[src/rtl/door_access_arbiter.sv]
// door_access_arbiter: two-keypad round-robin access controller sharing one
// code check and one door strike, with failure lockout and alarm.
// Optional feature macro: DOOR_OVERRIDE_EN (adds the override input).
`timescale 1ns/1ps
module door_access_arbiter #(
    parameter logic [3:0]  ACCESS_CODE = 4'd9,
    parameter int unsigned OPEN_CYCLES = 8,
    parameter int unsigned MAX_FAILS   = 3,
    parameter int unsigned LOCK_CYCLES = 16
) (
    input  logic       clk,
    input  logic       rst_n,
    input  logic [1:0] req,
    input  logic [3:0] code0,
    input  logic [3:0] code1,
`ifdef DOOR_OVERRIDE_EN
    input  logic       override,
`endif
    output logic [1:0] grant,
    output logic       open_access_door,
    output logic       alarm,
    output logic [1:0] state_out
);

    localparam int unsigned TIMER_W = 8;
    localparam int unsigned FAIL_W  = 3;
    localparam int unsigned CODE_W  = 4;

    localparam logic [TIMER_W-1:0] OPEN_LOAD  = TIMER_W'(OPEN_CYCLES - 1);
    localparam logic [TIMER_W-1:0] LOCK_LOAD  = TIMER_W'(LOCK_CYCLES - 1);
    localparam logic [FAIL_W-1:0]  FAIL_LIMIT = FAIL_W'(MAX_FAILS);

    typedef enum logic [1:0] {
        IDLE   = 2'b00,
        CHECK  = 2'b01,
        OPEN   = 2'b10,
        LOCKED = 2'b11
    } state_t;

    state_t              state, state_n;
    logic [TIMER_W-1:0]  timer, timer_n;
    logic [FAIL_W-1:0]   fail_cnt, fail_n;
    logic [CODE_W-1:0]   code_q, code_n;
    logic                last_grant, last_n;
    logic [1:0]          grant_n;
    logic                pick;

    // State and datapath registers; outputs are registered from next-state values
    always_ff @(posedge clk or negedge rst_n) begin
        if (!rst_n) begin
            state            <= IDLE;
            timer            <= '0;
            fail_cnt         <= '0;
            code_q           <= '0;
            last_grant       <= 1'b1;
            grant            <= 2'b00;
            open_access_door <= 1'b0;
            alarm            <= 1'b0;
        end else begin
            state            <= state_n;
            timer            <= timer_n;
            fail_cnt         <= fail_n;
            code_q           <= code_n;
            last_grant       <= last_n;
            grant            <= grant_n;
            open_access_door <= (state_n == OPEN);
            alarm            <= (state_n == LOCKED);
        end
    end

    // Next-state, arbitration, code check and window timing
    always_comb begin
        state_n = state;
        timer_n = timer;
        fail_n  = fail_cnt;
        code_n  = code_q;
        last_n  = last_grant;
        grant_n = 2'b00;
        pick    = 1'b0;

        case (state)
            IDLE: begin
`ifdef DOOR_OVERRIDE_EN
                if (override) begin
                    state_n = OPEN;
                    timer_n = OPEN_LOAD;
                    fail_n  = '0;
                end else
`endif
                if (req != 2'b00) begin
                    // on a tie the keypad not served last time wins
                    pick    = (req == 2'b11) ? ~last_grant : req[1];
                    code_n  = pick ? code1 : code0;
                    grant_n = pick ? 2'b10 : 2'b01;
                    last_n  = pick;
                    state_n = CHECK;
                end
            end
            CHECK: begin
                if (code_q == ACCESS_CODE) begin
                    state_n = OPEN;
                    timer_n = OPEN_LOAD;
                    fail_n  = '0;
                end else if (fail_cnt + FAIL_W'(1) == FAIL_LIMIT) begin
                    state_n = LOCKED;
                    timer_n = LOCK_LOAD;
                    fail_n  = '0;
                end else begin
                    fail_n  = fail_cnt + FAIL_W'(1);
                    state_n = IDLE;
                end
            end
            OPEN: begin
                if (timer == '0) begin
                    state_n = IDLE;
                end else begin
                    timer_n = timer - TIMER_W'(1);
                end
            end
            LOCKED: begin
`ifdef DOOR_OVERRIDE_EN
                if (override) begin
                    state_n = OPEN;
                    timer_n = OPEN_LOAD;
                    fail_n  = '0;
                end else
`endif
                if (timer == '0) begin
                    state_n = IDLE;
                end else begin
                    timer_n = timer - TIMER_W'(1);
                end
            end
        endcase
    end

    // State encoding is exported straight from the state register
    assign state_out = state;

endmodule

[config.mk]
export PLATFORM = ihp-sg13g2
export DESIGN_NAME = door_access_arbiter
export DESIGN_NICKNAME = d
export VERILOG_FILES = /design/src/rtl/door_access_arbiter.sv
export SDC_FILE = /design/constraint.sdc
export NUM_CORES = 1
export LEC_CHECK = 0
export BUFFER_PORTS_ARGS = -buffer_cell sg13g2_buf_2
export CORE_UTILIZATION = 30
export CTS_BUF_LIST = sg13g2_buf_2
export CTS_CLUSTER_DIAMETER = 80
export DETAILED_ROUTE_END_ITERATION = 6
export GPL_ROUTABILITY_DRIVEN = 0
export PLACE_DENSITY = 0.45
export SLEW_MARGIN = 20
export SYNTH_ARGS = -nofsm -noshare
export SYNTH_HDL_FRONTEND = slang
export SYNTH_SLANG_ARGS = --single-unit
[constraint.sdc]
create_clock -name clk -period 1 [get_ports clk]
set_input_delay 0.1 -clock clk [delete_from_list [all_inputs] [get_ports clk]]
set_output_delay 0.1 -clock clk [all_outputs]
set_load 0.05 [all_outputs]
==> flow_summary.json, run 1 <==
{
  "syn_to_final_growth_pct": 15.87,
  "ys_top_cells_by_area": "dfrbpq_1 56%, mux2_1 6.7%, o21ai_1 6.7%, inv_1 2.9%, nand3_1 2.4%",
  "dp_cells": 131,
  "r2r-start": "timer[1]$_DFFE_PN0P_",
  "power.total_mw": 3.116,
  "cts_tree": "built",
  "reg2reg_slack_ns": 0.08,
  "fillCellCount": 391,
  "crit_required_ns": 1.08,
  "layout_min_cycle_time_ns": 0.9164,
  "hold_path_class": "in -> async",
  "synth-seq-cells": 22,
  "yosysSeqAreaShare_pct": 56.47,
  "rows": 20,
  "overflow": 0,
  "core_mm2": 0.005988,
  "cts_inserted_buffers": 5,
  "finalSetupViolCount": 0,
  "grt_pass1_wl_um": 5284,
  "avgRoutedWirePerCell_um": 22.92,
  "first_iter_violations": 66,
  "ant_nets": 0,
  "slew_headroom_pct": 92.65,
  "die_w_um": 114.8,
  "timing.final.ws_setup_ns": 0.08356,
  "dieArea_mm2": 0.01317,
  "synthTopCellsByCount": "22 x dfrbpq_1, 14 x o21ai_1, 10 x inv_1, 7 x mux2_1, 6 x nor2_1",
  "initial_core_util_pct": 31.88,
  "yosys_most_used_dff": "dfrbpq_1",
  "fin_skew_ns": 0.005176,
  "clkSinkCount": 22,
  "combPwrFrac_pct": 31.7,
  "drc_errors": 0,
  "hold_buffers": 0,
  "num_vias": 825,
  "first_pass_iters": 4,
  "critical_path_class": "reg -> reg",
  "root_buffer": "buf_2",
  "track_usage_pct": 3.769,
  "ir_drop_v": 0.007012,
  "rsz0062_at_grt": "false",
  "cp.arrival_ns": 0.99,
  "switchingPower_mw": 0.9120,
  "dp_hpwl_um": 2463,
  "cp_max_fo": 5,
  "clock.fmax_mhz": 1091,
  "antenna_found_initial": 0,
  "synthCells": 103,
  "multi_input_area_um2": 760.2,
  "clockBufferDepth": 2,
  "clock_latency_ns": 0.20,
  "ys_warn_count": 1,
  "drive_above_1_share_pct": 23.74,
  "power_density_mw_per_mm2": 1409,
  "stdcell_area_mm2": 0.002212,
  "diodes": 0,
  "pwr-share-clk_pct": 10.3,
  "endpoint_kind": "register",
  "dp_slack_ns": 0.08896,
  "ios": 18,
  "ys_types": 29,
  "finalSetupTns_ns": 0,
  "synth.cell_area_mm2": 0.001909,
  "status": "finished, final reports clean",
  "reg2reg_depth": 5,
  "grt_pass1_vias": 879,
  "fin_nets": 150,
  "maxSlewViolCount": 0,
  "drv_fanout": 0,
  "grt_max_degree": 9,
  "taps": 0,
  "vias_per_cell": 5.935,
  "yosysMostFrequentCell": "dfrbpq_1",
  "r2r_end": "timer[6]$_DFFE_PN0P_",
  "wirelength_um": 3186,
  "power_frac_seq_pct": 58.0,
  "p_int_mw": 2.204,
  "maxCapViolCount": 0,
  "synth_top_area_share_pct": 56.47,
  "p_leak_nw": 243.5,
  "cts_setup_buffers": 0,
  "finalHoldViolCount": 0,
  "clk_pin_slew_ns": 0.07,
  "worst_pin_slew_ns": 0.1842,
  "final-seq-area_mm2": 0.001080,
  "yosys.area.top_type": "dfrbpq_1",
  "stdcell_count": 139,
  "placedInstanceArea_mm2": 0.002141,
  "synth_nets": 115,
  "avgSynthCellArea_um2": 18.53,
  "h-tree-depth": 2,
  "die_h_um": 114.8,
  "portBuffers": 17,
  "final.period_utilization_pct": 91.64,
  "worstSetupStartpointType": "register",
  "switching_share_pct": 29.27
}
[state kept, by name, summed over array words and instances (netlist names)]
| signal | cells |
|---|---|
| grant | 2 |
| last_grant | 1 |
| state_out | 2 |
| alarm | 1 |
| code_q | 4 |
| timer | 8 |
| fail_cnt | 3 |
| open_access_door | 1 |
[worst max-delay path, cell delays in order, from the launching register on]
cell	delay (ns)
dfrbpq_1	0.23
nor3_2	0.13
buf_1	0.15
and4_1	0.18
o21ai_1	0.06
o21ai_1	0.04
[worst max path at each step]
stage          slack [ns]                     to               startpoint
6_report             0.08   timer[6]$_DFFE_PN0P_     timer[1]$_DFFE_PN0P_
3_5_place_dp         0.09   timer[3]$_DFFE_PN0P_  fail_cnt[1]$_DFFE_PN0P_
5_1_grt             0.003  code_q[3]$_DFFE_PN0P_   state_out[1]$_DFF_PN0_
3_3_place_gp         0.09   timer[1]$_DFFE_PN0P_     timer[3]$_DFFE_PN0P_
2_1_floorplan        0.04   timer[3]$_DFFE_PN0P_   state_out[1]$_DFF_PN0_
4_1_cts              0.07   timer[3]$_DFFE_PN0P_  fail_cnt[1]$_DFFE_PN0P_
[power groups by stage]
stage / Sequential, mW / Combinational [mW] / Clock (mW)
floorplan: 1.97 / 0.559 / 0
global placement: 1.83 / 0.985 / 0
detailed placement: 1.83 / 0.995 / 0
CTS: 1.81 / 1.00 / 0.334
global route: 1.83 / 1.10 / 0.374
finish: 1.81 / 0.989 / 0.320
[cells in the final DEF, fill, tap and decap left out, drive strengths merged, types with 2 or more instances in the layout]
cell / n
buf: 36
dfrbpq: 22
o21ai: 14
inv: 12
mux2: 8
nor2: 6
nand3: 5
nor3: 5
a21oi: 4
nand2: 4
or2: 3
a21o: 3
nand2b: 3
nor2b: 2
a22oi: 2
and2: 2
[area by class of cell]
cell class,count,share of cell area [%]
clock inverter,2,0.4922
inverter,10,2.461
clock buffer,6,2.461
sequential,22,48.81
timing repair buffer,30,11.40
multi-input combinational,69,34.37
[cell families after synthesis]
kind of cell | share of synthesized area (%)
flip-flops | 56.47
AO/OA/AOI/OAI | 12.45
XOR/XNOR | 1.521
AND/OR/NAND/NOR | 17.87
multiplexers | 7.700
buffers and inverters | 3.993
[routing by layer]
metal,wire [um],vias up,global-route usage [%]
Metal5,0,-,0
Metal4,27,0,0
Metal1,-,446,-
Metal3,1464,10,6.046
Metal2,1694,369,9.429
[metrics by stage]
step | hold WS [ns] | utilization, %
3_5_place_dp | 0.2939 | 35.76
5_1_grt | 0.1112 | 36.94
3_3_place_gp | 0.2843 | 35.76
2_1_floorplan | 0.1970 | -
4_1_cts | 0.1306 | 36.85
6_report | 0.1390 | 36.94
[timing repair]
action | CTS | global route
setup endpoints to repair | 0 | 1
resized for setup | 0 | 1
endpoints found under the hold margin | 0 | 0
No activity file was read; power rests on OpenSTA's default activity.
==> inputs of run 2 (changes only) <==
Settings changed: CORE_MARGIN set to 25.
==> run 2 against run 1 <==
Core utilization rose by 0.39 points. Clock skew up 0.0036 ns. Register-to-register slack is essentially flat. Worst setup slack better by 0.010 ns. Via count decreased by 3.8%. Clock power fell by 1%. First-iteration DRC count is 50% lower. Worst hold slack better by 0.0048 ns. Clock-buffer cell count stayed put. Critical endpoint is now timer[1]$_DFFE_PN0P_. Largest cell class unchanged. Highest routed layer unchanged.
==> flow_summary.json, run 2 (synthesized netlist as in run 1, its figures left out) <==
{
  "status": "finished, final reports clean",
  "grt_max_degree": 9,
  "ir_drop_v": 0.005521,
  "initial_core_util_pct": 31.88,
  "fin_nets": 151,
  "overflow": 0,
  "crit_cells": 6,
  "cp.arrival_ns": 0.98,
  "combPwrFrac_pct": 31.7,
  "crit_start": "timer[4]$_DFFE_PN0P_",
  "clock_latency_ns": 0.19,
  "crit_slowest_cell": "dfrbpq_2",
  "fillCellCount": 383,
  "setup.worst_path.end": "timer[1]$_DFFE_PN0P_",
  "largest_register": "timer",
  "num_vias": 794,
  "worstSetupStartpointType": "register",
  "cts_setup_buffers": 0,
  "reg2reg_depth": 6,
  "wirelength_um": 3259,
  "critical_path_class": "reg -> reg",
  "r2r-start": "timer[4]$_DFFE_PN0P_",
  "cts_inserted_buffers": 5,
  "diodes": 0,
  "taps": 0,
  "wl_metal2_um": 1773,
  "crit_chain": "nor3_2 > nand3_1 > nand2_2 > and2_2 > buf_2 > a22oi_1",
  "first_iter_violations": 33,
  "endpoint_kind": "register",
  "path_buf_inv": 1,
  "p_leak_nw": 244.1,
  "rsz0062_at_grt": "false",
  "wl_metal4_um": 13,
  "switching_share_pct": 29.04,
  "die_w_um": 129.8,
  "clock.fmax_mhz": 1104,
  "reg2reg_slack_ns": 0.09,
  "layout_common_cells": "26 x buf_2, 19 x dfrbpq_1, 14 x o21ai_1, 12 x inv_1, 11 x buf_1",
  "vias_per_cell": 5.671,
  "syn_to_final_growth_pct": 17.11,
  "cp_top_family": "simple AND/OR/NAND/NOR gates",
  "ant_nets": 0,
  "dp_hpwl_um": 2545,
  "finalHoldViolCount": 0,
  "cpPeakStageDelay_ns": 0.22,
  "clockBufferDepth": 2,
  "final_common_cell": "buf_2",
  "cts_tree": "built",
  "cp_max_fo": 4,
  "grt_pass1_wl_um": 5270,
  "h-tree-depth": 2,
  "clkSinkCount": 22,
  "core_mm2": 0.005988,
  "first_pass_iters": 4,
  "avgRoutedWirePerCell_um": 23.28,
  "rows": 20,
  "stdcell_area_mm2": 0.002235,
  "dieArea_mm2": 0.01684,
  "final.period_utilization_pct": 90.62,
  "hold_path_class": "in -> async",
  "highest_layer": "Metal4",
  "pwr-share-clk_pct": 10.0,
  "hold_buffers": 0,
  "worst_pin_slew_ns": 0.1889,
  "slew_headroom_pct": 92.47,
  "portBuffers": 17,
  "maxCapViolCount": 0,
  "p_int_mw": 2.231,
  "dp_cells": 132,
  "track_usage_pct": 2.740,
  "die_h_um": 129.8,
  "finalSetupViolCount": 0,
  "antenna_found_initial": 0,
  "drc_errors": 0,
  "crit_required_ns": 1.08,
  "switchingPower_mw": 0.9134,
  "root_buffer": "buf_2",
  "stdcell_count": 140,
  "r2r_end": "timer[1]$_DFFE_PN0P_",
  "power_density_mw_per_mm2": 1407,
  "clk_pin_slew_ns": 0.07,
  "largest_reg_flops": 8,
  "dr_wl_metal3_um": 1472,
  "power_frac_seq_pct": 58.2,
  "ios": 18,
  "placedInstanceArea_mm2": 0.002150,
  "fin_skew_ns": 0.008767,
  "power.total_mw": 3.145,
  "grt_pass1_vias": 853,
  "post-route-util_pct": 37.33,
  "drive_above_1_share_pct": 27.14,
  "maxSlewViolCount": 0,
  "layout_min_cycle_time_ns": 0.9062,
  "finalSetupTns_ns": 0,
  "reg_top3": "timer: 8 flops, code_q: 4 flops, fail_cnt: 3 flops",
  "drv_fanout": 0
}
-- run 2: cell count changes in the layout (fill, tap and decap cells not counted) --
cell,change
buf_2,+1
dfrbpq_1,-2
dfrbpq_2,+2
nand2_1,-1
nand2_2,+1
nor3_1,-1
nor3_2,+1
-- run 2: through the flow --
step,hold WS [ns],worst slack (ns)
after floorplan,0.1970,0.03766
after global placement,0.2841,0.03233
after detailed placement,0.2834,0.04051
after CTS,0.1354,0.01562
after global routing,0.1265,0.006410
final,0.1438,0.09383
-- run 2: worst min path at each step --
| stage | to | startpoint | cells after the start |
|---|---|---|---|
| CTS | fail_cnt[2]$_DFFE_PN0P_ | rst_n | 1 |
| global placement | timer[7]$_DFFE_PN0P_ | timer[7]$_DFFE_PN0P_ | 1 |
| global route | fail_cnt[0]$_DFFE_PN0P_ | rst_n | 1 |
| floorplan | alarm$_DFF_PN0_ | rst_n | 0 |
| finish | fail_cnt[0]$_DFFE_PN0P_ | rst_n | 1 |
| detailed placement | timer[7]$_DFFE_PN0P_ | timer[7]$_DFFE_PN0P_ | 1 |
-- run 2: what timing repair did --
| item | CTS | global route |
|---|---|---|
| hold endpoints to repair | 0 | 0 |
| endpoints found under the setup margin | 0 | 6 |
| gates resized for setup | 0 | 5 |
-- run 2: layer usage --
layer | GRT usage, % | up-vias
Metal4 | 0 | 0
Metal5 | 0 | -
Metal1 | - | 446
Metal3 | 4.582 | 4
Metal2 | 6.587 | 344
-- run 2: cell type report --
| type | instances | area (um^2) | area share (%) |
|---|---|---|---|
| clock buffer | 6 | 54.43 | 2.435 |
| sequential | 22 | 1083 | 48.46 |
| clock inverter | 2 | 10.89 | 0.4870 |
| inverter | 10 | 54.43 | 2.435 |
| timing repair buffer | 31 | 261.3 | 11.69 |
| multi-input combinational | 69 | 771.1 | 34.50 |
-- run 2: worst register-to-register path, stage delays in order, from the launching register on --
cell,delay [ns]
dfrbpq_2,0.22
nor3_2,0.11
nand3_1,0.12
nand2_2,0.07
and2_2,0.11
buf_2,0.09
a22oi_1,0.07
-- run 2: power groups by stage --
| stage | Sequential, mW | Combinational [mW] | Clock [mW] |
|---|---|---|---|
| floorplan | 1.97 | 0.559 | 0 |
| finish | 1.83 | 0.998 | 0.316 |
| global route | 1.87 | 1.11 | 0.359 |
| detailed placement | 1.85 | 0.998 | 0 |
| CTS | 1.83 | 0.999 | 0.326 |
| global placement | 1.84 | 0.985 | 0 |
==> inputs of run 3 (changes only) <==
Settings changed: CORE_UTILIZATION 30 to 28, PLACE_DENSITY 0.45 to 0.43.
==> run 3 against run 2 <==
Routed wire length fell by 3.3%. Total power fell by 0.91%. Clock power rose by 2%. Sequential cell count did not move. Non-clock buffer count fell by 2. Combinational power fell by 3.3%. First-iteration DRC count fell by 52%. Via count fell by 2.5%. Largest cell class unchanged. Final cell count fell by 1.4%. Final area fell by 0.65%.
==> flow_summary.json, run 3 (synthesized netlist as in run 1, its figures left out) <==
{
  "status": "finished, final reports clean",
  "r2r_end": "timer[6]$_DFFE_PN0P_",
  "syn_to_final_growth_pct": 16.35,
  "fin_nets": 149,
  "worstSetupStartpointType": "register",
  "largest_reg_flops": 8,
  "track_usage_pct": 2.745,
  "clkSinkCount": 22,
  "largest_register": "timer",
  "power.total_mw": 3.116,
  "cp_max_fo": 8,
  "overflow": 0,
  "vias_per_cell": 5.609,
  "p_leak_nw": 274.7,
  "dieArea_mm2": 0.01757,
  "critical_path_class": "reg -> reg",
  "power_frac_seq_pct": 58.7,
  "avgRoutedWirePerCell_um": 22.85,
  "die_w_um": 132.6,
  "dp_hpwl_um": 2473,
  "r2r-start": "timer[0]$_DFFE_PN0P_",
  "final.period_utilization_pct": 91.60,
  "core_mm2": 0.006516,
  "endpoint_kind": "register",
  "num_vias": 774,
  "drive_above_1_share_pct": 27.54,
  "cts_tree": "built",
  "grt_pass1_wl_um": 5184,
  "wl_metal2_um": 1626,
  "crit_required_ns": 1.07,
  "first_pass_iters": 4,
  "first_iter_violations": 16,
  "taps": 0,
  "maxCapViolCount": 0,
  "clockBufferDepth": 2,
  "layout_common_cells": "27 x buf_2, 20 x dfrbpq_1, 14 x o21ai_1, 12 x inv_1, 8 x buf_1",
  "finalHoldViolCount": 0,
  "clock.fmax_mhz": 1092,
  "initial_core_util_pct": 29.30,
  "drv_fanout": 0,
  "hold_path_class": "in -> async",
  "grt_pass1_vias": 859,
  "wirelength_um": 3153,
  "reg2reg_depth": 5,
  "dr_wl_metal3_um": 1521,
  "wl_metal4_um": 5,
  "maxSlewViolCount": 0,
  "h-tree-depth": 2,
  "diodes": 0,
  "clock_latency_ns": 0.20,
  "portBuffers": 17,
  "grt_max_degree": 9,
  "root_buffer": "buf_2",
  "cts_inserted_buffers": 5,
  "ir_drop_v": 0.007725,
  "switching_share_pct": 28.78,
  "worst_pin_slew_ns": 0.2141,
  "slew_headroom_pct": 91.46,
  "combPwrFrac_pct": 31.0,
  "die_h_um": 132.6,
  "pwr-share-clk_pct": 10.3,
  "cp.arrival_ns": 0.99,
  "layout_min_cycle_time_ns": 0.9160,
  "ant_nets": 0,
  "reg2reg_slack_ns": 0.08,
  "reg_top3": "timer: 8 flops, code_q: 4 flops, fail_cnt: 3 flops",
  "finalSetupTns_ns": 0,
  "drc_errors": 0,
  "switchingPower_mw": 0.8968,
  "rows": 21,
  "ios": 18,
  "clk_pin_slew_ns": 0.07,
  "antenna_found_initial": 0,
  "final_common_cell": "buf_2",
  "finalSetupViolCount": 0,
  "p_int_mw": 2.219,
  "fin_skew_ns": 0.005698,
  "power_density_mw_per_mm2": 1403
}
run 3: layer usage:
| metal | vias up | part of all wire, % | GRT usage [%] |
|---|---|---|---|
| Metal5 | - | 0 | 0 |
| Metal4 | 0 | 0.16 | 0 |
| Metal3 | 2 | 48 | 4.853 |
| Metal2 | 332 | 52 | 6.268 |
| Metal1 | 440 | - | - |
run 3: what timing repair did:
action,4_1_cts,5_1_grt
gates resized for setup,0,6
setup endpoints to repair,0,7
setup buffers,0,1
hold buffers,0,0
run 3: through the flow:
stage	hold WS [ns]	cells	setup WS, ns	cell area [um^2]	utilization (%)
after floorplan	0.1970	103	0.03766	1911	-
after global placement	0.2830	129	0.07148	2126	32.64
after detailed placement	0.2815	129	0.08149	2126	32.64
after CTS	0.1344	137	0.04341	2192	33.64
after global routing	0.1191	138	-0.01141	2221	34.09
final	0.1397	138	0.08398	2221	34.09
run 3: area by class of cell:
type	instances	area, um^2
fillers	440	4295
clock inverters	2	10.89
clock buffers	6	54.43
inverters	10	54.43
multi-input cells	69	771.1
flip-flops and latches	22	1081
repair buffers	29	248.6
run 3: how the worst max path moves through the flow:
stage / from / to / slack (ns) / cells after the start
after global routing: fail_cnt[2]$_DFFE_PN0P_ / timer[3]$_DFFE_PN0P_ / -0.01 / 5
after floorplan: state_out[1]$_DFF_PN0_ / timer[3]$_DFFE_PN0P_ / 0.04 / 4
final: timer[0]$_DFFE_PN0P_ / timer[6]$_DFFE_PN0P_ / 0.08 / 5
after detailed placement: fail_cnt[1]$_DFFE_PN0P_ / timer[3]$_DFFE_PN0P_ / 0.08 / 5
after CTS: state_out[1]$_DFF_PN0_ / state_out[1] / 0.04 / 2
after global placement: fail_cnt[1]$_DFFE_PN0P_ / timer[3]$_DFFE_PN0P_ / 0.07 / 5
run 3: power by group through the flow:
stage	Clock, mW	Sequential, mW	Combinational (mW)
4_1_cts	0.336	1.83	0.962
6_report	0.321	1.83	0.965
3_5_place_dp	0	1.85	0.959
5_1_grt	0.378	1.86	1.08
3_3_place_gp	0	1.85	0.952
2_1_floorplan	0	1.97	0.559
run 3: critical path: stages (launching register included):
cell      delay, ns
dfrbpq_1       0.24
nor3_2         0.13
buf_2          0.15
and4_1         0.17
o21ai_1        0.06
o21ai_1        0.04
